$ cat config.mk
export PLATFORM = asap7
export DESIGN_NAME = wash_cycle_scheduler_flat
export DESIGN_NICKNAME = d
export VERILOG_FILES = /design/src/rtl/wash_pkg.sv /design/src/rtl/wash_cycle_scheduler_if.sv /design/src/rtl/tick_prescaler.sv /design/src/rtl/wash_cycle_scheduler.sv /design/src/flat_wrapper.sv
export SDC_FILE = /design/constraint.sdc
export NUM_CORES = 1
export LEC_CHECK = 0
export CELL_PAD_IN_SITES_DETAIL_PLACEMENT = 1
export CELL_PAD_IN_SITES_GLOBAL_PLACEMENT = 1
export CORE_MARGIN = 0.75
export CORE_UTILIZATION = 40
export CORNER = BC
export DETAILED_ROUTE_END_ITERATION = 16
export DONT_BUFFER_PORTS = 1
export PLACE_DENSITY_LB_ADDON = 0.1
export SYNTH_ARGS = -nofsm -noshare
export SYNTH_HDL_FRONTEND = slang
export SYNTH_SLANG_ARGS = --single-unit
$ cat constraint.sdc
# times in ps, capacitances in fF
create_clock -name clock -period 220 [get_ports clock]
set_input_delay 22 -clock clock [delete_from_list [all_inputs] [get_ports clock]]
set_output_delay 22 -clock clock [all_outputs]
set_load 1 [all_outputs]
$ cat src/rtl/wash_pkg.sv
// Definitions shared by the wash Controller and its phase scheduler: one-hot
// controller states, program codes, scheduler states and the phase-duration table.
package wash_pkg;

    localparam logic [8:0] ST_IDLE     = 9'b0_0000_0001;
    localparam logic [8:0] ST_READY    = 9'b0_0000_0010;
    localparam logic [8:0] ST_FILL     = 9'b0_0000_0100;
    localparam logic [8:0] ST_WASH     = 9'b0_0000_1000;
    localparam logic [8:0] ST_RINSE    = 9'b0_0001_0000;
    localparam logic [8:0] ST_SPIN     = 9'b0_0010_0000;
    localparam logic [8:0] ST_DRAIN    = 9'b0_0100_0000;
    localparam logic [8:0] ST_COMPLETE = 9'b0_1000_0000;
    localparam logic [8:0] ST_ERROR    = 9'b1_0000_0000;

    localparam logic [8:0] TIMED_MASK = ~(ST_IDLE | ST_READY | ST_COMPLETE | ST_ERROR);

    // Widest entry in the duration table is 16 ticks.
    localparam int DUR_W = 5;

    typedef enum logic [1:0] {
        PROG_NORMAL = 2'd0,
        PROG_QUICK  = 2'd1,
        PROG_HEAVY  = 2'd2,
        PROG_RSVD   = 2'd3
    } prog_e;

    typedef enum logic [1:0] {
        S_IDLE  = 2'd0,
        S_RUN   = 2'd1,
        S_PAUSE = 2'd2,
        S_DONE  = 2'd3
    } sched_state_e;

    function automatic logic is_onehot9(input logic [8:0] v);
        return (v != 9'd0) && ((v & (v - 9'd1)) == 9'd0);
    endfunction

    // Reserved program code falls through to the normal column.
    function automatic logic [DUR_W-1:0] phase_ticks(input prog_e prog, input logic [8:0] st);
        logic [DUR_W-1:0] t;
        t = 5'd0;
        case (prog)
            PROG_QUICK: begin
                case (st)
                    ST_FILL:  t = 5'd2;
                    ST_WASH:  t = 5'd5;
                    ST_RINSE: t = 5'd3;
                    ST_SPIN:  t = 5'd3;
                    ST_DRAIN: t = 5'd2;
                    default:  t = 5'd0;
                endcase
            end
            PROG_HEAVY: begin
                case (st)
                    ST_FILL:  t = 5'd6;
                    ST_WASH:  t = 5'd16;
                    ST_RINSE: t = 5'd8;
                    ST_SPIN:  t = 5'd8;
                    ST_DRAIN: t = 5'd4;
                    default:  t = 5'd0;
                endcase
            end
            default: begin
                case (st)
                    ST_FILL:  t = 5'd4;
                    ST_WASH:  t = 5'd10;
                    ST_RINSE: t = 5'd6;
                    ST_SPIN:  t = 5'd5;
                    ST_DRAIN: t = 5'd3;
                    default:  t = 5'd0;
                endcase
            end
        endcase
        return t;
    endfunction

endpackage

$ cat src/rtl/wash_cycle_scheduler_if.sv
// Controller <-> scheduler signal bundle. motor_speed is present only when
// SCHED_SPIN_RAMP_EN is defined.
interface wash_cycle_scheduler_if #(
    parameter int COUNT_W = 8
);
    logic [8:0]         state_in;
    logic [1:0]         program_sel;
    logic               pause;
    logic               phase_done;
    logic [COUNT_W-1:0] time_remaining;
    logic               motor_en;
    logic               motor_dir;
    logic               onehot_err;
`ifdef SCHED_SPIN_RAMP_EN
    logic [1:0]         motor_speed;

    modport master (
        output state_in, program_sel, pause,
        input  phase_done, time_remaining, motor_en, motor_dir, onehot_err, motor_speed
    );
    modport slave (
        input  state_in, program_sel, pause,
        output phase_done, time_remaining, motor_en, motor_dir, onehot_err, motor_speed
    );
`else
    modport master (
        output state_in, program_sel, pause,
        input  phase_done, time_remaining, motor_en, motor_dir, onehot_err
    );
    modport slave (
        input  state_in, program_sel, pause,
        output phase_done, time_remaining, motor_en, motor_dir, onehot_err
    );
`endif
endinterface

$ cat src/rtl/tick_prescaler.sv
// Clock prescaler for the wash scheduler: tick_o pulses on every TICK_DIV-th
// enabled clock; clr_i restarts the count from zero.
module tick_prescaler #(
    parameter int TICK_DIV = 4
) (
    input  logic clock,
    input  logic reset,
    input  logic clr_i,
    input  logic en_i,
    output logic tick_o
);
    localparam int PW = (TICK_DIV > 1) ? $clog2(TICK_DIV) : 1;
    localparam logic [PW-1:0] LAST = PW'(TICK_DIV - 1);

    logic [PW-1:0] cnt_q;
    logic [PW-1:0] cnt_d;

    assign tick_o = en_i && (cnt_q == LAST);

    // Next count: clear wins, then wrap on the tick clock, else advance when enabled.
    always_comb begin
        if (clr_i) begin
            cnt_d = {PW{1'b0}};
        end else if (tick_o) begin
            cnt_d = {PW{1'b0}};
        end else if (en_i) begin
            cnt_d = cnt_q + PW'(1);
        end else begin
            cnt_d = cnt_q;
        end
    end

    // Prescaler count register.
    always_ff @(posedge clock or negedge reset) begin
        if (!reset) begin
            cnt_q <= {PW{1'b0}};
        end else begin
            cnt_q <= cnt_d;
        end
    end

endmodule

$ cat src/rtl/wash_cycle_scheduler.sv
// Phase timer and motor scheduler beside the wash Controller. Optional SPIN speed
// ramp output motor_speed is built when SCHED_SPIN_RAMP_EN is defined.
module wash_cycle_scheduler
    import wash_pkg::*;
#(
    parameter int TICK_DIV      = 4,
    parameter int COUNT_W       = 8,
    parameter int AGITATE_TICKS = 3
) (
    input  logic                   clock,
    input  logic                   reset,
    wash_cycle_scheduler_if.slave  bus
);
    localparam int AGW = (AGITATE_TICKS > 1) ? $clog2(AGITATE_TICKS) : 1;
    localparam logic [AGW-1:0] AG_LAST = AGW'(AGITATE_TICKS - 1);

    if (COUNT_W < DUR_W) begin : g_count_w_check
        $error("COUNT_W is narrower than the phase duration table");
    end
    if ((TICK_DIV < 1) || (AGITATE_TICKS < 1)) begin : g_param_check
        $error("TICK_DIV and AGITATE_TICKS must be at least 1");
    end

    sched_state_e       fsm_q, fsm_d;
    prog_e              prog_q;
    logic [8:0]         state_q;
    logic [COUNT_W-1:0] cnt_q, cnt_d;
    logic [AGW-1:0]     agit_q, agit_d;
    logic               dir_q, dir_d;
    logic               done_q, done_d;
    logic               motor_en_q, motor_en_d;
    logic               motor_dir_q, motor_dir_d;
    logic               err_q, err_d;

    logic legal_s, timed_s, change_s, agit_phase_s, spin_s;
    logic pre_clr_s, pre_en_s, tick_s;

    assign legal_s      = is_onehot9(bus.state_in);
    assign timed_s      = legal_s && ((bus.state_in & TIMED_MASK) != 9'd0);
    assign change_s     = (bus.state_in != state_q);
    assign agit_phase_s = (bus.state_in == ST_WASH) || (bus.state_in == ST_RINSE);
    assign spin_s       = (bus.state_in == ST_SPIN);
    assign pre_clr_s    = !timed_s || change_s;
    assign pre_en_s     = ((fsm_q == S_RUN) || (fsm_q == S_PAUSE)) && !bus.pause && !pre_clr_s;

    tick_prescaler #(
        .TICK_DIV (TICK_DIV)
    ) u_prescaler (
        .clock  (clock),
        .reset  (reset),
        .clr_i  (pre_clr_s),
        .en_i   (pre_en_s),
        .tick_o (tick_s)
    );

`ifdef SCHED_SPIN_RAMP_EN
    logic [1:0] ramp_q, ramp_d;
    logic [1:0] speed_q, speed_d;
`endif

    // Next-state logic; priority is phase change, then pause, then tick.
    always_comb begin
        fsm_d  = fsm_q;
        cnt_d  = cnt_q;
        agit_d = agit_q;
        dir_d  = dir_q;
        done_d = 1'b0;
`ifdef SCHED_SPIN_RAMP_EN
        ramp_d = ramp_q;
`endif
        if (!timed_s) begin
            fsm_d  = S_IDLE;
            cnt_d  = {COUNT_W{1'b0}};
            agit_d = {AGW{1'b0}};
            dir_d  = 1'b0;
        end else if (change_s) begin
            fsm_d  = ((fsm_q == S_PAUSE) && bus.pause) ? S_PAUSE : S_RUN;
            cnt_d  = COUNT_W'(phase_ticks(prog_q, bus.state_in));
            agit_d = {AGW{1'b0}};
            dir_d  = 1'b0;
`ifdef SCHED_SPIN_RAMP_EN
            ramp_d = 2'd1;
`endif
        end else begin
            case (fsm_q)
                S_RUN, S_PAUSE: begin
                    if (bus.pause) begin
                        fsm_d = S_PAUSE;
                    end else if (cnt_q == {COUNT_W{1'b0}}) begin
                        fsm_d  = S_DONE;
                        done_d = 1'b1;
                    end else if (tick_s) begin
                        cnt_d = cnt_q - COUNT_W'(1);
                        if (cnt_q == COUNT_W'(1)) begin
                            fsm_d  = S_DONE;
                            done_d = 1'b1;
                        end else begin
                            fsm_d = S_RUN;
                            if (agit_phase_s && (agit_q == AG_LAST)) begin
                                agit_d = {AGW{1'b0}};
                                dir_d  = ~dir_q;
                            end else if (agit_phase_s) begin
                                agit_d = agit_q + AGW'(1);
                            end else begin
                                agit_d = agit_q;
                            end
`ifdef SCHED_SPIN_RAMP_EN
                            if (ramp_q != 2'd3) begin
                                ramp_d = ramp_q + 2'd1;
                            end else begin
                                ramp_d = ramp_q;
                            end
`endif
                        end
                    end else begin
                        fsm_d = S_RUN;
                    end
                end
                S_DONE: begin
                    cnt_d = {COUNT_W{1'b0}};
                end
                default: begin
                    fsm_d = S_IDLE;
                end
            endcase
        end

        motor_en_d  = (fsm_d == S_RUN) && (agit_phase_s || spin_s);
        motor_dir_d = (fsm_d == S_RUN) && agit_phase_s && dir_d;
        err_d       = !legal_s;
`ifdef SCHED_SPIN_RAMP_EN
        if (spin_s && ((fsm_d == S_RUN) || (fsm_d == S_PAUSE))) begin
            speed_d = ramp_d;
        end else if (spin_s) begin
            speed_d = 2'd0;
        end else begin
            speed_d = {1'b0, motor_en_d};
        end
`endif
    end

    // Scheduler state, program latch and all registered outputs.
    always_ff @(posedge clock or negedge reset) begin
        if (!reset) begin
            fsm_q       <= S_IDLE;
            prog_q      <= PROG_NORMAL;
            state_q     <= 9'd0;
            cnt_q       <= {COUNT_W{1'b0}};
            agit_q      <= {AGW{1'b0}};
            dir_q       <= 1'b0;
            done_q      <= 1'b0;
            motor_en_q  <= 1'b0;
            motor_dir_q <= 1'b0;
            err_q       <= 1'b0;
`ifdef SCHED_SPIN_RAMP_EN
            ramp_q      <= 2'd0;
            speed_q     <= 2'd0;
`endif
        end else begin
            fsm_q       <= fsm_d;
            state_q     <= bus.state_in;
            cnt_q       <= cnt_d;
            agit_q      <= agit_d;
            dir_q       <= dir_d;
            done_q      <= done_d;
            motor_en_q  <= motor_en_d;
            motor_dir_q <= motor_dir_d;
            err_q       <= err_d;
            if (bus.state_in == ST_READY) begin
                prog_q <= prog_e'(bus.program_sel);
            end else begin
                prog_q <= prog_q;
            end
`ifdef SCHED_SPIN_RAMP_EN
            ramp_q      <= ramp_d;
            speed_q     <= speed_d;
`endif
        end
    end

    assign bus.phase_done     = done_q;
    assign bus.time_remaining = cnt_q;
    assign bus.motor_en       = motor_en_q;
    assign bus.motor_dir      = motor_dir_q;
    assign bus.onehot_err     = err_q;
`ifdef SCHED_SPIN_RAMP_EN
    assign bus.motor_speed    = speed_q;
`endif

endmodule

$ cat src/flat_wrapper.sv
// flat-port wrapper written by rule: the top's interface ports become plain ports
module wash_cycle_scheduler_flat import wash_pkg::*;
#(
    parameter int TICK_DIV      = 4,
    parameter int COUNT_W       = 8,
    parameter int AGITATE_TICKS = 3
)
  (clock, reset, bus_state_in, bus_program_sel, bus_pause, bus_phase_done, bus_time_remaining, bus_motor_en, bus_motor_dir, bus_onehot_err);
  wash_cycle_scheduler_if #(.COUNT_W(COUNT_W)) bus_i ();
  input  logic clock;
  input  logic reset;
  input wire logic [$bits(bus_i.state_in)-1:0] bus_state_in;
  input wire logic [$bits(bus_i.program_sel)-1:0] bus_program_sel;
  input wire logic [$bits(bus_i.pause)-1:0] bus_pause;
  output wire logic [$bits(bus_i.phase_done)-1:0] bus_phase_done;
  output wire logic [$bits(bus_i.time_remaining)-1:0] bus_time_remaining;
  output wire logic [$bits(bus_i.motor_en)-1:0] bus_motor_en;
  output wire logic [$bits(bus_i.motor_dir)-1:0] bus_motor_dir;
  output wire logic [$bits(bus_i.onehot_err)-1:0] bus_onehot_err;
  assign bus_i.state_in = bus_state_in;
  assign bus_i.program_sel = bus_program_sel;
  assign bus_i.pause = bus_pause;
  assign bus_phase_done = bus_i.phase_done;
  assign bus_time_remaining = bus_i.time_remaining;
  assign bus_motor_en = bus_i.motor_en;
  assign bus_motor_dir = bus_i.motor_dir;
  assign bus_onehot_err = bus_i.onehot_err;
  wash_cycle_scheduler #(.TICK_DIV(TICK_DIV), .COUNT_W(COUNT_W), .AGITATE_TICKS(AGITATE_TICKS)) u_core (.clock(clock), .reset(reset), .bus(bus_i));
endmodule
==> impl_metrics.tcl <==
set metrics [dict create \
    maxSlewViolCount 0 \
    grt_max_degree 31 \
    clk_pin_slew_ps 23 \
    start_util_pct 40.6 \
    critPathRequiredTime_ps 244 \
    ys_seq_area_share_pct 37.1 \
    n_fill_cell 537 \
    grt_pass1_vias 2244 \
    clk_latency_ps 38 \
    cts_buffer_depth 2 \
    netlist_instances 220 \
    slew_headroom_pct 68.8 \
    io_buffers 0 \
    std_cell_rows 32 \
    detail-route-antenna-nets 0 \
    power_density_mw_per_mm2 9400 \
    m3RoutedLength_um 360 \
    cp_cell_sequence "XNOR2x2 -> OR4x1 -> OR3x1 -> NAND2x1 -> OA211x2 -> AO22x1" \
    skew_ps 3.37 \
    crit_path_end_kind "flip-flop" \
    drt-m2-wl_um 249 \
    diodes 0 \
    avgRoutedWirePerCell_um 1.81 \
    timing.fmax_ghz 4.66 \
    synth_seq_cells 30 \
    synth_area_um2 30.7 \
    multiInputGateArea_um2 16.9 \
    tightest_slew_ps 99.9 \
    grt_first_pass_wirelength_mm 1.06 \
    clock_sinks 30 \
    period_needed_ps 215 \
    die_y_um 10.3 \
    drt-vias-per-instance 6.31 \
    drc 0 \
    dpl.hpwl_um 483 \
    cpPeakStageDelay_ps 44 \
    drt-initial-drc-count 46 \
    dieArea_um2 105 \
    io_pins 26 \
    drive_gt1_share_pct 41.1 \
    grt_usage_pct 8.21 \
    r2r_slack_ps 5 \
    critical_path.startpoint_type "flip-flop" \
    seq_area_um2 11.4 \
    drv_cap 0 \
    htreeDepth 2 \
    cts_buffers 5 \
    crit_end "u_core.bus.time_remaining[1]$_DFFE_PN0P_" \
    hold_path.startpoint "bus_state_in[5]" \
    synth_area_per_cell_um2 0.140 \
    status "finished clean" \
    yosys_warnings 1 \
    via_count 2309 \
    die_w_um 10.3 \
    rsz0062_at_grt "no" \
    timing.critical_path.buf_inv 0 \
    r2r-start "u_core.state_q[3]$_DFF_PN0_" \
    setup_violations 0 \
    placed_area_um2 34.6 \
    cellLeakagePower_uw 0.0220 \
    reg2reg_depth 6 \
    crit_path_start "u_core.state_q[3]$_DFF_PN0_" \
    critical_path.slowest_cell "DFFASRHQNx1" \
    regToRegEndpoint "u_core.bus.time_remaining[1]$_DFFE_PN0P_" \
    cp_data_arrival_time_ps 239 \
    hold_class "in -> reg" \
    cts_tree "built" \
    synth_cell_type_count 39 \
    fin_util_pct 50.6 \
    peakVddDrop_v 0.00209 \
    routed_wl_um 662 \
    final_net_count 315 \
    cp.depth 6 \
    area_delta_synth_final_pct 24.7 \
    hold_violations 0 \
    core_um2 75.6 \
    first_pass_iters 2 \
    crit_family "simple AND/OR/NAND/NOR gates" \
    gp_congestion 0.559 \
    clock-root-buffer "BUFx2" \
    period_share_pct 97.6 \
    route.m4.wl_um 35 \
    fin_area_um2 38.3 \
    crit_type "reg -> reg" \
    gr-total-overflow 0 \
    cp_max_fo 7 \
]
routing by layer:
layer	part of all wire [%]	up-vias	track usage, %
M1	-	904	-
M5	2.4	0	1.87
M6	0	0	0
M4	5.3	21	2.11
M2	38	1315	16.8
M7	0	-	0
M3	54	69	18.7
cell families after synthesis:
| logic type | after synthesis | share of synthesized area (%) |
|---|---|---|
| and+or+nand+nor | 81 | 25.6 |
| AOI/OAI and AO/OA | 45 | 18.5 |
| buffers and inverters | 43 | 8.50 |
| DFF | 30 | 37.1 |
| xor gates and xnor gates | 18 | 9.41 |
| adders and majority gates | 2 | 0.855 |
| other | 1 | 0.143 |
power breakdown:
group	internal (uW)	switching (uW)	leakage (uW)	total (uW)
clock	87.1	72.3	0.000641	159
sequential	136	2.26	0.00325	138
combinational	32.3	29.7	0.0181	62.0
total	255	104	0.0220	360
synth_stat cells:
cell	n	area, um2
OAI21x1	4	0.467
AO22x1	2	0.262
BUFx4f	1	0.117
NOR2x1	7	0.612
DFFASRHQNx1	30	11.4
AOI211x1	4	0.700
NAND2x1	13	1.14
INVx1	29	1.27
OR5x1	5	0.583
OR2x2	3	0.262
BUFx3	4	0.350
MAJx2	2	0.262
AOI22x1	2	0.292
AOI221x1	1	0.204
OA33x2	1	0.146
AND2x4	1	0.146
OR4x2	2	0.233
BUFx2	6	0.437
AO21x1	4	0.350
OA21x2	13	1.33
OR4x1	6	0.612
AND3x1	16	1.40
AND2x2	4	0.350
AO32x1	2	0.233
TIEHIx1	1	0.0437
XNOR2x2	15	2.41
BUFx6f	3	0.437
NOR3x1	3	0.481
AND4x2	1	0.117
AO221x1	1	0.146
OR3x1	11	0.962
AO211x2	1	0.233
AND5x1	2	0.233
XOR2x2	3	0.481
OA22x2	1	0.146
AND4x1	7	0.714
AOI21x1	3	0.350
AO31x2	1	0.233
OA211x2	5	0.583
metrics by stage:
| step | instances | worst slack, ps | hold WS, ps | total power (uW) | TNS [ps] |
|---|---|---|---|---|---|
| after floorplan | 249 | -16.4 | 5.10 | 192 | -17.1 |
| after global placement | 323 | 0.465 | 5.66 | 186 | 0 |
| after detailed placement | 323 | -1.19 | 5.70 | 186 | -1.19 |
| after CTS | 365 | 0.608 | 1.63 | 361 | 0 |
| after global routing | 366 | 0.715 | 1.46 | 372 | 0 |
| final | 366 | 5.20 | 1.07 | 360 | 0 |
worst min-delay path: stages:
cell	delay, ps
MAJx2	18
AOI21x1	6
NAND2x1	6
worst min path at each step:
| stage | to | slack, ps | cells after the start |
|---|---|---|---|
| detailed placement | u_core.state_q[5]$_DFF_PN0_ | 6 | 0 |
| CTS | u_core.fsm_q[0]$_DFF_PN0_ | 2 | 2 |
| global route | u_core.bus.onehot_err$_DFF_PN0_ | 1 | 3 |
| floorplan | u_core.agit_q[0]$_DFFE_PN0P_ | 5 | 0 |
| finish | u_core.bus.onehot_err$_DFF_PN0_ | 1 | 3 |
| global placement | u_core.state_q[5]$_DFF_PN0_ | 6 | 0 |
sequential cells by signal (all words and copies together), names as in the netlist:
register and flops:
u_core.agit_q 2, u_core.bus.motor_dir 1, u_core.bus.motor_en 1, u_core.bus.onehot_err 1, u_core.bus.phase_done 1, u_core.bus.time_remaining 8, u_core.dir_q 1, u_core.fsm_q 2
u_core.prog_q 2, u_core.state_q 9, u_core.u_prescaler.cnt_q 2
timing repair:
item                                    4_1_cts  5_1_grt
endpoints found under the setup margin        1        1
pin swaps                                     0        4
endpoints found under the hold margin        44        0
resized for setup                             2        2
hold buffers                                 34        0
cloned                                        0        0
setup buffers                                 0        1
final cells by class:
type | count | share of cell area [%]
timing repair buffer | 59 | 12.3
inverter | 29 | 3.35
multi-input combinational | 146 | 44.1
tap | 64 | 4.88
clock buffer | 8 | 2.21
sequential | 30 | 29.7
tie | 30 | 3.43
layout by cell type, fill, tap and decap left out, types with 4 or more instances in the layout:
cell type and n:
BUFx2 40, DFFASRHQNx1 30, TIEHIx1 30, INVx1 28, BUFx3 24, AND3x1 16, XNOR2x2 15, NAND2x1 13
OA21x2 13, OR3x1 11, NOR2x1 7, OR4x1 6, AND4x1 5, OA211x2 5, OR5x1 5, OAI21x1 4
AOI211x1 4, AND2x2 4, AO21x1 4
Power figures use the tool's default switching activity.
